## src/rtl/gcn_sched_pkg.sv

```systemverilog
// Shared types and default sizes for the ADJ x (FM*WM) scheduler slice.
package gcn_sched_pkg;

  typedef enum logic [1:0] {
    IDLE    = 2'd0,
    LOAD    = 2'd1,
    COMPUTE = 2'd2,
    DRAIN   = 2'd3
  } sched_state_t;

  localparam int DEF_NUM_OF_NODES   = 6;
  localparam int DEF_WEIGHT_COLS    = 3;
  localparam int DEF_DOT_PROD_WIDTH = 16;

endpackage

```

## src/rtl/row_out_reg.sv

```systemverilog
// Single-entry valid/ready output register carrying row index, last flag and payload.
module row_out_reg #(
  parameter int ROW_W  = 3,
  parameter int DATA_W = 48
) (
  input  logic              clk,
  input  logic              reset,
  input  logic              load,
  input  logic              out_ready,
  input  logic [ROW_W-1:0]  row_in,
  input  logic              last_in,
  input  logic [DATA_W-1:0] data_in,
  output logic              out_valid,
  output logic [ROW_W-1:0]  out_row,
  output logic              out_last,
  output logic [DATA_W-1:0] out_data
);

  logic              valid_q, valid_d;
  logic [ROW_W-1:0]  row_q, row_d;
  logic              last_q, last_d;
  logic [DATA_W-1:0] data_q, data_d;

  // The caller only raises load when the slot is empty or being drained.
  always_comb begin
    valid_d = valid_q;
    row_d   = row_q;
    last_d  = last_q;
    data_d  = data_q;
    if (load) begin
      valid_d = 1'b1;
      row_d   = row_in;
      last_d  = last_in;
      data_d  = data_in;
    end else if (out_ready) begin
      valid_d = 1'b0;
    end
  end

  always_ff @(posedge clk or negedge reset) begin
    if (!reset) begin
      valid_q <= 1'b0;
      row_q   <= '0;
      last_q  <= 1'b0;
      data_q  <= '0;
    end else begin
      valid_q <= valid_d;
      row_q   <= row_d;
      last_q  <= last_d;
      data_q  <= data_d;
    end
  end

  assign out_valid = valid_q;
  assign out_row   = row_q;
  assign out_last  = last_q;
  assign out_data  = data_q;

endmodule

```

## src/rtl/adj_fmwm_scheduler.sv

```systemverilog
// Load/compute sequencer for the ADJ x (FM*WM) datapath: fills the row buffer,
// then streams one registered dot-product row per accepted output beat.
// Handshakes: a beat transfers on a rising edge where valid && ready; the
// producer holds valid and payload stable until that edge.
module adj_fmwm_scheduler
  import gcn_sched_pkg::*;
#(
  parameter int NUM_OF_NODES          = DEF_NUM_OF_NODES,
  parameter int WEIGHT_COLS           = DEF_WEIGHT_COLS,
  parameter int DOT_PROD_WIDTH        = DEF_DOT_PROD_WIDTH,
  parameter int COUNTER_FEATURE_WIDTH = $clog2(NUM_OF_NODES)
) (
  input  logic                                  clk,
  input  logic                                  reset,
  input  logic                                  start,
  output logic                                  busy,
  output logic                                  done,
  input  logic                                  in_valid,
  output logic                                  in_ready,
  output logic                                  dp_enable,
  output logic [COUNTER_FEATURE_WIDTH-1:0]      dp_write_row,
  output logic [COUNTER_FEATURE_WIDTH-1:0]      dp_read_row,
  input  logic [WEIGHT_COLS*DOT_PROD_WIDTH-1:0] dp_dot_product,
  output logic                                  out_valid,
  input  logic                                  out_ready,
  output logic [COUNTER_FEATURE_WIDTH-1:0]      out_row,
  output logic                                  out_last,
  output logic [WEIGHT_COLS*DOT_PROD_WIDTH-1:0] out_data,
  output logic [1:0]                            dbg_state
);

  localparam logic [COUNTER_FEATURE_WIDTH-1:0] LAST_ROW =
    COUNTER_FEATURE_WIDTH'(NUM_OF_NODES - 1);

  sched_state_t                     state_q, state_d;
  logic [COUNTER_FEATURE_WIDTH-1:0] wr_cnt_q, wr_cnt_d;
  logic [COUNTER_FEATURE_WIDTH-1:0] rd_cnt_q, rd_cnt_d;
  logic                             done_q, done_d;
  logic                             load_en;

  always_comb begin
    state_d  = state_q;
    wr_cnt_d = wr_cnt_q;
    rd_cnt_d = rd_cnt_q;
    done_d   = 1'b0;
    load_en  = 1'b0;
    case (state_q)
      IDLE: begin
        if (start) begin
          state_d  = LOAD;
          wr_cnt_d = '0;
          rd_cnt_d = '0;
        end
      end
      LOAD: begin
        if (in_valid) begin
          if (wr_cnt_q == LAST_ROW) begin
            wr_cnt_d = '0;
            state_d  = COMPUTE;
          end else begin
            wr_cnt_d = wr_cnt_q + 1'b1;
          end
        end
      end
      COMPUTE: begin
        if (!out_valid || out_ready) begin
          load_en = 1'b1;
          // Return the read pointer to 0 so no out-of-range row is ever driven.
          if (rd_cnt_q == LAST_ROW) begin
            rd_cnt_d = '0;
            state_d  = DRAIN;
          end else begin
            rd_cnt_d = rd_cnt_q + 1'b1;
          end
        end
      end
      DRAIN: begin
        if (out_valid && out_ready && out_last) begin
          state_d = IDLE;
          done_d  = 1'b1;
        end
      end
      default: state_d = IDLE;
    endcase
  end

  always_ff @(posedge clk or negedge reset) begin
    if (!reset) begin
      state_q  <= IDLE;
      wr_cnt_q <= '0;
      rd_cnt_q <= '0;
      done_q   <= 1'b0;
    end else begin
      state_q  <= state_d;
      wr_cnt_q <= wr_cnt_d;
      rd_cnt_q <= rd_cnt_d;
      done_q   <= done_d;
    end
  end

  row_out_reg #(
    .ROW_W  (COUNTER_FEATURE_WIDTH),
    .DATA_W (WEIGHT_COLS*DOT_PROD_WIDTH)
  ) u_row_out_reg (
    .clk       (clk),
    .reset     (reset),
    .load      (load_en),
    .out_ready (out_ready),
    .row_in    (rd_cnt_q),
    .last_in   (rd_cnt_q == LAST_ROW),
    .data_in   (dp_dot_product),
    .out_valid (out_valid),
    .out_row   (out_row),
    .out_last  (out_last),
    .out_data  (out_data)
  );

  assign busy         = (state_q != IDLE);
  assign in_ready     = (state_q == LOAD);
  assign dp_enable    = in_ready && in_valid;
  assign dp_write_row = wr_cnt_q;
  assign dp_read_row  = rd_cnt_q;
  assign done         = done_q;
  assign dbg_state    = state_q;

endmodule

```

## config.mk

```make
export PLATFORM = ihp-sg13g2
export DESIGN_NAME = adj_fmwm_scheduler
export DESIGN_NICKNAME = d
export VERILOG_FILES = /design/src/rtl/gcn_sched_pkg.sv /design/src/rtl/row_out_reg.sv /design/src/rtl/adj_fmwm_scheduler.sv
export SDC_FILE = /design/constraint.sdc
export NUM_CORES = 1
export LEC_CHECK = 0
export BUFFER_PORTS_ARGS = -buffer_cell sg13g2_buf_2
export CAP_MARGIN = 20
export CORE_MARGIN = 24
export CORE_UTILIZATION = 49
export DETAILED_ROUTE_END_ITERATION = 6
export GPL_ROUTABILITY_DRIVEN = 1
export PLACE_DENSITY = 0.81
export RECOVER_POWER = 50
export SYNTH_ARGS = -nofsm -noshare
export SYNTH_HDL_FRONTEND = slang
export SYNTH_SLANG_ARGS = --single-unit
export TNS_END_PERCENT = 30
```

## constraint.sdc

```tcl
create_clock -name clk -period 1 [get_ports clk]
set_clock_uncertainty 0.05 [all_clocks]
set_input_delay 0.3 -clock clk [delete_from_list [all_inputs] [get_ports clk]]
set_output_delay 0.3 -clock clk [all_outputs]
set_load 0.05 [all_outputs]
```

Word-level counts from Yosys, hierarchy flattened
Index checks and enable logic that the tools add are counted.
- magnitude comparators: 0
- bitwise gates (word level): 0
- shifts and indexed selects: 0
- multiply operators: 0
- div/mod/pow operators: 0
- add/subtract/negate cells: 2
- muxes and demuxes: 20
- equality and inequality tests: 11
- reductions and logical operators: 13
- operators with widths (operator ; count):
    2-to-1 mux 3 bit ; 5
    2-to-1 mux 2 bit ; 6
    case mux 3 bit (2 select lines) ; 2
    != test 2 bit, second input constant ; 4
    case mux 2 bit (4 select lines) ; 1
    nonzero test 2 bit ; 4
    adder 3 x 1 -> 3 bit, second input constant ; 2
    == test 3 bit, second input constant ; 2
    2-to-1 mux 1 bit ; 6
    AND reduction 3 bit ; 2
    AND reduction 6 bit ; 1
    == test 2 bit, second input constant ; 2
    != test 2 x 1 -> 1 bit, second input constant ; 2
    logical AND 1 bit ; 3
    == test 2 x 1 -> 1 bit, second input constant ; 1
    logical NOT 2 bit ; 1
    logical NOT 1 bit ; 1
    logical OR 1 bit ; 1
- logic and storage cells: 54
- memory bits (writable): 0
- memories kept: 0
- output and inout bits: 65
- bits in latches: 0
- bits in read-only memories: 0
- register bits after elaboration: 62
- bits of input ports: 53

Depth between registers and ports, before layout
Gate-level depths: netlist of the first run.
- depth after elaboration: 5
- mapped depth: 5

Modules after synthesis
A second synthesis of the first run with hierarchy kept.
- cells, all modules: 168
- area total of the unflattened synthesis: 4742.8 µm²
- by module, submodules not included (module ; seq. area each (µm²) ; cells each ; area an instance (µm²) ; times used):
    row_out_reg ; 2596.4 ; 113 ; 3835.6 ; 1
    adj_fmwm_scheduler ; 440.9 ; 55 ; 907.2 ; 1

Least setup slack after synthesis of the first run
Ideal clock, no wire load.
- kind: reg-to-output
- start point: reg state_q[0] (netlist: dbg_state[0])
- end point: out dp_enable
- slack: -0.598 ns
- buffers on the path: 1
- stages on the path, launching flop included: 4
- arrival: 1.248 ns
- cells stage by stage: dfrbpq_1 > buf_4 > nor2b_1 > and2_1
- longest elaborated chain between the ends: 2
- RTL lines (item ; RTL line ; RTL):
    start: declaration ; adj_fmwm_scheduler.sv:35 ; sched_state_t state_q, state_d;
    start signal: assignment ; adj_fmwm_scheduler.sv:94 ; state_q <= state_d;
    == test 2 x 1 -> 1 bit ; adj_fmwm_scheduler.sv:119 ; assign in_ready = (state_q == LOAD);
    named net in_ready ; adj_fmwm_scheduler.sv:19 ; output logic in_ready,
    logical AND 1 bit ; adj_fmwm_scheduler.sv:120 ; assign dp_enable = in_ready && in_valid;
    end: declaration ; adj_fmwm_scheduler.sv:20 ; output logic dp_enable,
The timed path passes the listed nets, and every way through them passes these cells.

Worst setup path in the final report of the first run
- start point: reg state_q[0] (netlist: dbg_state[0])
- end point: out dp_enable
- longest elaborated chain between the ends: 2
- RTL lines (item ; RTL line):
    == test 2 x 1 -> 1 bit ; adj_fmwm_scheduler.sv:119
    logical AND 1 bit ; adj_fmwm_scheduler.sv:120
Every way passes these cells.

==> results of run 1 <==
-- flip-flops by register name (all words and copies together) (netlist names) --
name,count
u_row_out_reg.out_data,48
dp_read_row,3
dp_write_row,3
u_row_out_reg.out_row,3
dbg_state,2
done,1
u_row_out_reg.out_last,1
u_row_out_reg.out_valid,1
-- stage by stage --
step / area, µm² / utilization / cells / worst slack [ps] / hold slack [ps]
2_1_floorplan: 4840 / - / 181 / -230 / 328
3_3_place_gp: 6150 / 0.658 / 324 / -55.5 / 240
3_5_place_dp: 6150 / 0.658 / 324 / -80.7 / 242
4_1_cts: 7740 / 0.829 / 363 / -206 / 95.9
5_1_grt: 7820 / 0.837 / 369 / -254 / 81.0
6_report: 7820 / 0.837 / 369 / -192 / 114
-- critical path: stages (launching register included) --
cell	delay, ps
dfrbpq_2	190
nor2b_2	120
and2_2	120
buf_8	90
-- layout make-up --
cell class	instances	area, µm²	share of cell area
clock inverters	2	10.9	0.00139
inverters	10	54.4	0.00696
flip-flops and latches	62	3140	0.402
repair buffers	166	2680	0.342
multi-input cells	101	1460	0.187
clock buffers	28	472	0.0603
-- kinds of logic after synthesis --
logic type | Yosys count | synth area share
AO/OA/AOI/OAI | 12 | 0.0237
buffers and inverters | 18 | 0.0693
flip-flops | 62 | 0.630
multiplexers | 55 | 0.207
AND/OR/NAND/NOR | 34 | 0.0697
-- repair_timing --
item,in CTS,in global routing
resized for setup,159,42
pin swaps,2,4
setup buffers,9,6
setup endpoints to repair,77,118
-- worst min-delay path by stage --
stage / from / end
2_1_floorplan: u_row_out_reg.out_valid / u_row_out_reg.out_valid
3_3_place_gp: u_row_out_reg.out_row[0] / u_row_out_reg.out_row[0]
3_5_place_dp: u_row_out_reg.out_row[0] / u_row_out_reg.out_row[0]
4_1_cts: dp_dot_product[27] / u_row_out_reg.out_data[27]
5_1_grt: dp_dot_product[36] / u_row_out_reg.out_data[36]
6_report: dp_dot_product[36] / u_row_out_reg.out_data[36]
-- cell usage in the layout, fill, tap and decap left out, types with 3 or more instances in the layout --
cell,count
buf_1,40
buf_16,5
buf_2,59
buf_4,3
buf_8,87
dfrbpq_1,3
dfrbpq_2,59
inv_1,12
mux2_1,55
nand4_1,5
nor2_1,5
nor2b_1,3
o21ai_1,9
or2_1,3
-- power by group through the flow --
stage / logic [W] / registers (W) / clock network, W
after floorplan: 0.00166 / 0.00738 / 0
after global placement: 0.00488 / 0.00551 / 0
after detailed placement: 0.00497 / 0.00554 / 0
after CTS: 0.00686 / 0.00580 / 0.00207
after global routing: 0.00736 / 0.00605 / 0.00224
final: 0.00704 / 0.00595 / 0.00208
-- per-layer routing --
layer	vias to the layer above	GRT usage	wire length, µm
Metal5	-	0	0
Metal4	0	0	242
Metal3	47	0.107	4690
Metal2	981	0.228	7950
Metal1	1049	-	-
==> summary.txt, run 1 <==
Mean Syn Cell Area -> 26.6 µm²
latest clock arrival within the worst-skew pair -> 330 ps
overall power after layout -> 0.0151 W
number of warnings printed during yosys synthesis -> 1
first drt pass iteration count -> 4
overall fraction of global-route tracks in use -> 0.0802
proportion of netlist area held by the largest area contributor -> 0.630
status -> complete, but fails checks
area delta synth->final -> 62.3%
sequential share of the synthesized area -> 0.630
type of the worst setup path -> reg -> out
total negative slack -> -2580 ps
area of the die -> 21700 µm²
unrepaired setup endpoints after global routing -> true
ratio of routed vias to standard cells -> 5.63
actual transition at the worst max-transition pin -> 241 ps
TritonCTS Buffers -> 17
vias in the first global route -> 2258
gate count after technology mapping -> 181
Remaining Overflow, GRT -> 0
R2R Path Start -> dbg_state[0]
headroom to the max-slew limit -> 0.904
biggest area consumer among synthesized cells -> dfrbpq_1
fillcell total -> 282
Static Leak -> 202 nW
largest net degree at the start of global routing -> 17
global-route wire length before repair -> 18300 µm
most frequently used flop master after synthesis -> dfrbpq_1
combinational share of power -> 0.467
well-tap cell count -> 0
proportion of layout cells with a drive suffix above 1 -> 0.596
RePlAce Congestion -> 0.548
final-report hold violation count -> 0
clock tree from TritonCTS -> built
Post-Synthesis Cell Area -> 4820 µm²
count of buffers inserted at the top-level ports -> 117
CP startpoint kind -> flop
violated checks -> max-fanout violations, negative setup slack
total number of vias -> 2077
post-DR wirelength/cell -> 34.9 µm
final critical-path required period -> 1190 ps
top cells by instance count after synthesis -> 62 x dfrbpq_1, 55 x mux2_1, 10 x inv_1
number of clock sinks -> 62
Final Cycle Share -> 1.19
max cap viols -> 0
overall die width -> 147 µm
placed wire-length estimate after detailed placement -> 8540 µm
nets -> 411
syn nets -> 234
worst reg2reg setup slack -> -50 ps
capture point of the worst reg-to-reg path -> u_row_out_reg.out_data[21]
Max H-tree Level -> 4
chip height -> 147 µm
Std-Cell Core Area -> 9340 µm²
number of cells traversed by the worst hold path -> 2
highest net fanout along the worst path -> 3
Net Sw Power -> 0.00476 W
most frequent cell after synthesis -> dfrbpq_1
WP data required -> 650 ps
# IOs -> 118
pins over their fanout limit -> 1
final worst-path setup slack -> -192 ps
drt drc -> 0
Worst Setup End Kind -> primary output
internal power -> 0.0103 W
fmax -> 839 MHz
endpoint of the worst setup timing path -> dp_enable
most area-consuming cells after synthesis -> dfrbpq_1 63%, mux2_1 21%, buf_16 4.7%, o21ai_1 1.7%, inv_1 1.1%
path category of the worst min-delay check -> in -> reg
setup-violating endpoint count in the final report -> 59
buffers from clock root to sink, at most -> 2
final-report max-slew violation count -> 0
starting density of the core -> 0.516
number of cells on the worst reg-to-reg path -> 6
cell area power density -> 1930 nW/µm²
part of the power in the clock network -> 0.138
Final ANT Viol Nets -> 0
part of the total power dissipated in sequential elements -> 0.395
total wire length after detailed routing -> 12900 µm
CP Launch Point -> dbg_state[0]
clk slew on worst S/H paths -> 30 ps
standard-cell row count -> 25
critical path arrival -> 840 ps
synthesis-stage register bit count -> 62
root buffer cell -> buf_4
Sw Ratio -> 0.316
CTS hold repair buffers -> 0
Starting DRT DRC Count -> 113
Inserted Diodes -> 0
worst voltage drop across the vdd grid -> 13.7 mV
antenna violations before repair -> 0
synth unique cells -> 24
(Power assumes the default switching activity.)
==> run 2, diff against run 1 <==
--- a/config.mk
+++ b/config.mk
@@ -13,6 +13,7 @@
 export GPL_ROUTABILITY_DRIVEN = 1
 export PLACE_DENSITY = 0.81
 export RECOVER_POWER = 50
+export SKIP_CTS_REPAIR_TIMING = 1
 export SYNTH_ARGS = -nofsm -noshare
 export SYNTH_HDL_FRONTEND = slang
 export SYNTH_SLANG_ARGS = --single-unit
==> summary.txt, run 2 (synthesis results as in run 1) <==
status -> complete, but fails checks
violated checks -> max-fanout violations, negative setup slack
actual transition at the worst max-transition pin -> 247 ps (+6.02 ps)
critical path arrival -> 860 ps (+20 ps)
worst slack at placement -> -80.7 ps (unchanged)
CP Launch Point -> dbg_state[0]
placed wire-length estimate after detailed placement -> 8540 µm (unchanged)
post-route cell area -> 7800 µm² (-0.26%)
nets -> 424 (+3.2%)
area delta synth->final -> 61.9%
area of the die -> 21700 µm² (unchanged)
Metal2 Wirelength -> 7920 µm (-0.43%)
cell with the largest stage delay on the worst path -> dfrbpq_2
total number of vias -> 2106 (+1.4%)
R2R Path Start -> dbg_state[0]
Metal3 Wirelength -> 4770 µm (+1.7%)
root buffer cell -> buf_4
commonest cells after routing, fill and taps aside -> 93 x buf_8, 59 x dfrbpq_2, 56 x buf_1, 56 x buf_2, 54 x mux2_1
Final ANT Viol Nets -> 0 (unchanged)
type of the worst setup path -> reg -> out
final worst-path setup slack -> -208 ps (-15.8 ps)
number of cells on the worst reg-to-reg path -> 6 (unchanged)
buffers from clock root to sink, at most -> 2 (unchanged)
path category of the worst min-delay check -> in -> reg
worst stage delay on the critical path -> 200 ps (about the same)
CP startpoint kind -> flop
Starting DRT DRC Count -> 139 (+23%)
part of the power in the clock network -> 0.137 (about the same)
first drt pass iteration count -> 4 (unchanged)
unrepaired setup endpoints after global routing -> true
Worst Setup End Kind -> primary output
total negative slack -> -1120 ps (+1450 ps)
max cap viols -> 0 (unchanged)
final-report hold violation count -> 0 (unchanged)
final critical-path required period -> 1210 ps (+15.8 ps)
capture point of the worst reg-to-reg path -> dp_read_row[1]
count of buffers inserted at the top-level ports -> 117 (unchanged)
cells along the critical path -> nor2b_2, and2_2, buf_8
ratio of routed vias to standard cells -> 5.51 (-2.1%)
largest net degree at the start of global routing -> 17 (unchanged)
max reg flops -> 48 (unchanged)
highest net fanout along the worst path -> 4 (+1)
fmax -> 828 MHz (-1.3%)
pins over their fanout limit -> 1 (unchanged)
Remaining Overflow, GRT -> 0 (unchanged)
Inserted Diodes -> 0 (unchanged)
starting density of the core -> 0.516 (unchanged)
drt drc -> 0 (unchanged)
Net Sw Power -> 0.00477 W (+0.22%)
global-route wire length before repair -> 15800 µm (-13%)
most common cell after layout, fill and taps aside -> buf_8
cell area power density -> 1930 nW/µm² (+0.19%)
Metal4 WL -> 137 µm (-43%)
worst reg2reg setup slack -> -30 ps (+20 ps)
WP data required -> 650 ps (about the same)
Std-Cell Core Area -> 9340 µm² (unchanged)
headroom to the max-slew limit -> 0.901 (-0.00240)
well-tap cell count -> 0 (unchanged)
part of the total power dissipated in sequential elements -> 0.397 (+0.002)
latest clock arrival within the worst-skew pair -> 330 ps (about the same)
overall fraction of global-route tracks in use -> 0.0691 (-0.0111)
endpoint of the worst setup timing path -> dp_enable
worst voltage drop across the vdd grid -> 26.3 mV (+92%)
post-DR wirelength/cell -> 33.6 µm (-3.9%)
clk slew on worst S/H paths -> 30 ps (about the same)
total wire length after detailed routing -> 12800 µm (-0.47%)
# IOs -> 118 (unchanged)
worst hold start -> dp_dot_product[36]
Sw Ratio -> 0.317 (+0.000892)
standard-cell row count -> 25 (unchanged)
proportion of layout cells with a drive suffix above 1 -> 0.568 (-0.0281)
combinational share of power -> 0.466 (about the same)
Static Leak -> 200 nW (-0.76%)
Max H-tree Level -> 4 (unchanged)
antenna violations before repair -> 0 (unchanged)
internal power -> 0.0103 W (-0.20%)
final-report max-slew violation count -> 0 (unchanged)
chip height -> 147 µm (unchanged)
clock tree from TritonCTS -> built
placed instance area -> 6150 µm² (unchanged)
Final Cycle Share -> 1.21 (+0.0158)
overall die width -> 147 µm (unchanged)
vias in the first global route -> 2147 (-4.9%)
number of cells traversed by the worst hold path -> 2 (unchanged)
setup-violating endpoint count in the final report -> 12 (-80%)
RePlAce Congestion -> 0.548 (unchanged)
TritonCTS Buffers -> 17 (unchanged)
number of clock sinks -> 62 (unchanged)
run 2: cell count changes in the layout (fill, tap and decap cells not counted), sizes merged:
cell and change:
buf +13
run 2: metal layers:
layer,share of wire,track usage,vias up
Metal5,0,0,-
Metal4,0.011,0,0
Metal3,0.37,0.102,38
Metal2,0.62,0.183,995
Metal1,-,-,1073
run 2: metrics by stage:
| stage | total power [W] | hold WS [ps] | util | cells |
|---|---|---|---|---|
| after floorplan | 0.00904 | 328 | - | 181 |
| after global placement | 0.0104 | 240 | 0.658 | 324 |
| after detailed placement | 0.0105 | 242 | 0.658 | 324 |
| after CTS | 0.0126 | 94.6 | 0.710 | 354 |
| after global routing | 0.0156 | 83.4 | 0.835 | 382 |
| final | 0.0151 | 113 | 0.835 | 382 |
run 2: how the worst min path moves through the flow:
stage                                 endpoint  slack [ps]
finish              u_row_out_reg.out_data[36]         110
global placement      u_row_out_reg.out_row[0]         240
floorplan              u_row_out_reg.out_valid         330
CTS                 u_row_out_reg.out_data[29]          90
global route        u_row_out_reg.out_data[36]          80
detailed placement    u_row_out_reg.out_row[0]         240
run 2: cell type report:
type,instances,area [µm²]
flip-flops and latches,62,3140
repair buffers,179,2670
fillers,284,1540
multi-input cells,101,1460
clock buffers,28,472
inverters,10,54.4
clock inverters,2,10.9
run 2: worst max-delay path, delay by kind of cell, from the launching register on:
| family | cells | cell delay (ps) |
|---|---|---|
| DFF | 1 | 200 |
| buffers and inverters | 1 | 90 |
| and+or+nand+nor | 2 | 240 |
run 2: power by group through the flow:
stage	clock network, W	logic, W	registers (W)
after floorplan	0	0.00166	0.00738
after global placement	0	0.00488	0.00551
after detailed placement	0	0.00497	0.00554
after CTS	0.00207	0.00498	0.00552
after global routing	0.00221	0.00735	0.00607
final	0.00207	0.00702	0.00597
==> run 3, diff against run 2 <==
--- a/config.mk
+++ b/config.mk
@@ -6,15 +6,15 @@
 export NUM_CORES = 1
 export LEC_CHECK = 0
 export BUFFER_PORTS_ARGS = -buffer_cell sg13g2_buf_2
-export CAP_MARGIN = 20
 export CORE_MARGIN = 24
 export CORE_UTILIZATION = 49
 export DETAILED_ROUTE_END_ITERATION = 6
 export GPL_ROUTABILITY_DRIVEN = 1
-export PLACE_DENSITY = 0.81
+export PLACE_DENSITY = 0.82
 export RECOVER_POWER = 50
 export SKIP_CTS_REPAIR_TIMING = 1
 export SYNTH_ARGS = -nofsm -noshare
 export SYNTH_HDL_FRONTEND = slang
+export SYNTH_HIERARCHICAL = 1
 export SYNTH_SLANG_ARGS = --single-unit
 export TNS_END_PERCENT = 30
==> summary.txt, run 3 <==
status -> complete, but fails checks
violated checks -> max-fanout violations, negative setup slack
placed cell count -> 313 (-3.4%)
count of buffers inserted at the top-level ports -> 117 (unchanged)
Inserted Diodes -> 0 (unchanged)
number of warnings printed during yosys synthesis -> 4 (+3)
Worst Setup End Kind -> primary output
chip height -> 146 µm (-0.53%)
most common cell after layout, fill and taps aside -> buf_8
fmax -> 792 MHz (-4.3%)
path category of the worst min-delay check -> in -> reg
CP Launch Point -> dbg_state[0]
final critical-path required period -> 1260 ps (+54.1 ps)
Post-Synthesis Cell Area -> 4740 µm² (-1.6%)
sequential share of the synthesized area -> 0.640 (+0.0101)
synthesis-stage register bit count -> 62 (unchanged)
# IOs -> 118 (unchanged)
buffers from clock root to sink, at most -> 2 (unchanged)
nets -> 415 (-2.1%)
Final Cycle Share -> 1.26 (+0.0541)
syn nets -> 221 (-5.6%)
type of the worst setup path -> reg -> out
first drt pass iteration count -> 4 (unchanged)
unrepaired setup endpoints after global routing -> true
number of clock sinks -> 62 (unchanged)
Max H-tree Level -> 4 (unchanged)
overall die width -> 146 µm (-0.53%)
setup-violating endpoint count in the final report -> 54 (+42)
root buffer cell -> buf_4
actual transition at the worst max-transition pin -> 261 ps (+13.3 ps)
commonest cells after routing, fill and taps aside -> 90 x buf_8, 60 x dfrbpq_2, 59 x buf_1, 58 x buf_2, 50 x mux2_1
Starting DRT DRC Count -> 185 (+33%)
gate count after technology mapping -> 168 (-7.2%)
post-layout instance count excluding filler cells -> 375 (-1.8%)
antenna violations before repair -> 0 (unchanged)
ratio of routed vias to standard cells -> 6.00 (+8.9%)
Mean Syn Cell Area -> 28.2 µm² (+6.0%)
max cap viols -> 0 (unchanged)
standard-cell row count -> 25 (unchanged)
highest net fanout along the worst path -> 4 (unchanged)
RePlAce Congestion -> 0.586 (+6.8%)
proportion of layout cells with a drive suffix above 1 -> 0.595 (+0.0266)
final-report max-slew violation count -> 0 (unchanged)
proportion of netlist area held by the largest area contributor -> 0.640 (+0.0101)
starting density of the core -> 0.513 (-0.00318)
placed wire-length estimate after detailed placement -> 8470 µm (-0.77%)
area used by multi-input combinational logic -> 1390 µm² (-4.6%)
Remaining Overflow, GRT -> 0 (unchanged)
Std-Cell Core Area -> 9250 µm² (-0.97%)
WP data required -> 650 ps (about the same)
most area-consuming cells after synthesis -> dfrbpq_1 64%, mux2_1 19%, buf_16 5.7%, mux2_2 1.7%, inv_1 0.80%
clk slew on worst S/H paths -> 30 ps (about the same)
vias in the first global route -> 2084 (-2.9%)
placed instance area -> 5930 µm² (-3.6%)
clock tree from TritonCTS -> built
largest net degree at the start of global routing -> 17 (unchanged)
fillcell total -> 248 (-13%)
critical path arrival -> 910 ps (+50 ps)
CP bufs+invs -> 1 (unchanged)
final worst-path setup slack -> -262 ps (-54.1 ps)
area of the die -> 21400 µm² (-1.1%)
total number of vias -> 2251 (+6.9%)
headroom to the max-slew limit -> 0.896 (-0.00531)
area delta synth->final -> 65.7%
TritonCTS Buffers -> 17 (unchanged)
pins over their fanout limit -> 1 (unchanged)
well-tap cell count -> 0 (unchanged)
worst hold start -> dp_dot_product[4]
cell with the largest stage delay on the worst path -> dfrbpq_2
Final ANT Viol Nets -> 0 (unchanged)
worst voltage drop across the vdd grid -> 11.7 mV (-56%)
final-report hold violation count -> 0 (unchanged)
drt drc -> 0 (unchanged)
cells along the critical path -> nor2b_2, and2_2, buf_8
top cells by instance count after synthesis -> 62 x dfrbpq_1, 50 x mux2_1, 7 x inv_1
CP startpoint kind -> flop
post-DR wirelength/cell -> 39.1 µm (+17%)
most frequently used flop master after synthesis -> dfrbpq_1
max reg flops -> 48 (unchanged)
overall fraction of global-route tracks in use -> 0.0683 (-0.000805)
global-route wire length before repair -> 15400 µm (-2.4%)
latest clock arrival within the worst-skew pair -> 340 ps (about the same)
biggest area consumer among synthesized cells -> dfrbpq_1
cell area power density -> 1970 nW/µm² (+2.1%)
worst stage delay on the critical path -> 210 ps (about the same)
most frequent cell after synthesis -> dfrbpq_1
total wire length after detailed routing -> 14700 µm (+14%)
Static Leak -> 200 nW (about the same)
post-route cell area -> 7860 µm² (+0.72%)
synth unique cells -> 24 (unchanged)
R2R Path Start -> dbg_state[0]
area taken by flip-flops and latches -> 3150 µm² (about the same)
crit-path leading delay family -> simple AND/OR/NAND/NOR gates
==> run 3: changes by cell type in the layout (fill, tap and decap cells not counted), sizes merged, moves of 3 or more <==
cell / delta
buf: +5
inv: -3
nand2: +3
nand3b: +3
nand4: -4
nor2: -4
nor2b: -3
o21ai: -7
==> run 3: power by group <==
part	internal [W]	switching, W
Sequential	0.00525	0.000750
Combinational	0.00389	0.00346
Clock	0.00136	0.000793
Total	0.0105	0.00500
==> run 3: through the flow <==
stage | setup slack, ps | utilization | hold slack [ps] | setup TNS (ps) | power (W)
5_1_grt | -307 | 0.849 | 81.5 | -6710 | 0.0160
3_3_place_gp | -120 | 0.641 | 257 | -5370 | 0.0103
4_1_cts | -285 | 0.695 | 87.8 | -4140 | 0.0126
2_1_floorplan | -174 | - | 343 | -5390 | 0.00906
3_5_place_dp | -138 | 0.641 | 260 | -5840 | 0.0104
6_report | -262 | 0.849 | 105 | -3170 | 0.0155
==> run 3: metal layers <==
metal / routed length, µm / share of wire / global-route usage / vias up
Metal1: - / - / - / 1042
Metal2: 8570 / 0.58 / 0.171 / 1094
Metal3: 5270 / 0.36 / 0.109 / 115
Metal4: 847 / 0.058 / 0 / 0
Metal5: 0 / 0 / 0 / -
==> run 3: cell type report <==
| cell class | instances | area share |
|---|---|---|
| flip-flops and latches | 62 | 0.400 |
| clock buffers | 30 | 0.0619 |
| clock inverters | 2 | 0.00139 |
| repair buffers | 182 | 0.355 |
| inverters | 7 | 0.00508 |
| multi-input cells | 92 | 0.177 |
==> run 3: worst paths after layout <==
| path | end | slack, ps | cells past startpoint |
|---|---|---|---|
| hold reg to reg | u_row_out_reg/out_data[26] | 280 | 1 |
| hold / removal | u_row_out_reg/out_data[4] | 110 | 2 |
| setup / recovery | dp_enable | -260 | 3 |
| setup reg to reg | dp_write_row[1] | -130 | 7 |
| min in group asynchronous | u_row_out_reg/out_data[37] | 230 | 1 |
| max in group asynchronous | u_row_out_reg/out_data[0] | 250 | 3 |
==> run 3: logic make-up (layout without fill, tap and decap cells) <==
logic type	Yosys count	count (layout)	synth area share
and+or+nand+nor	30	30	0.0639
DFF	62	62	0.640
buffers and inverters	14	221	0.0704
AOI/OAI and AO/OA	8	8	0.0172
muxes	54	54	0.208
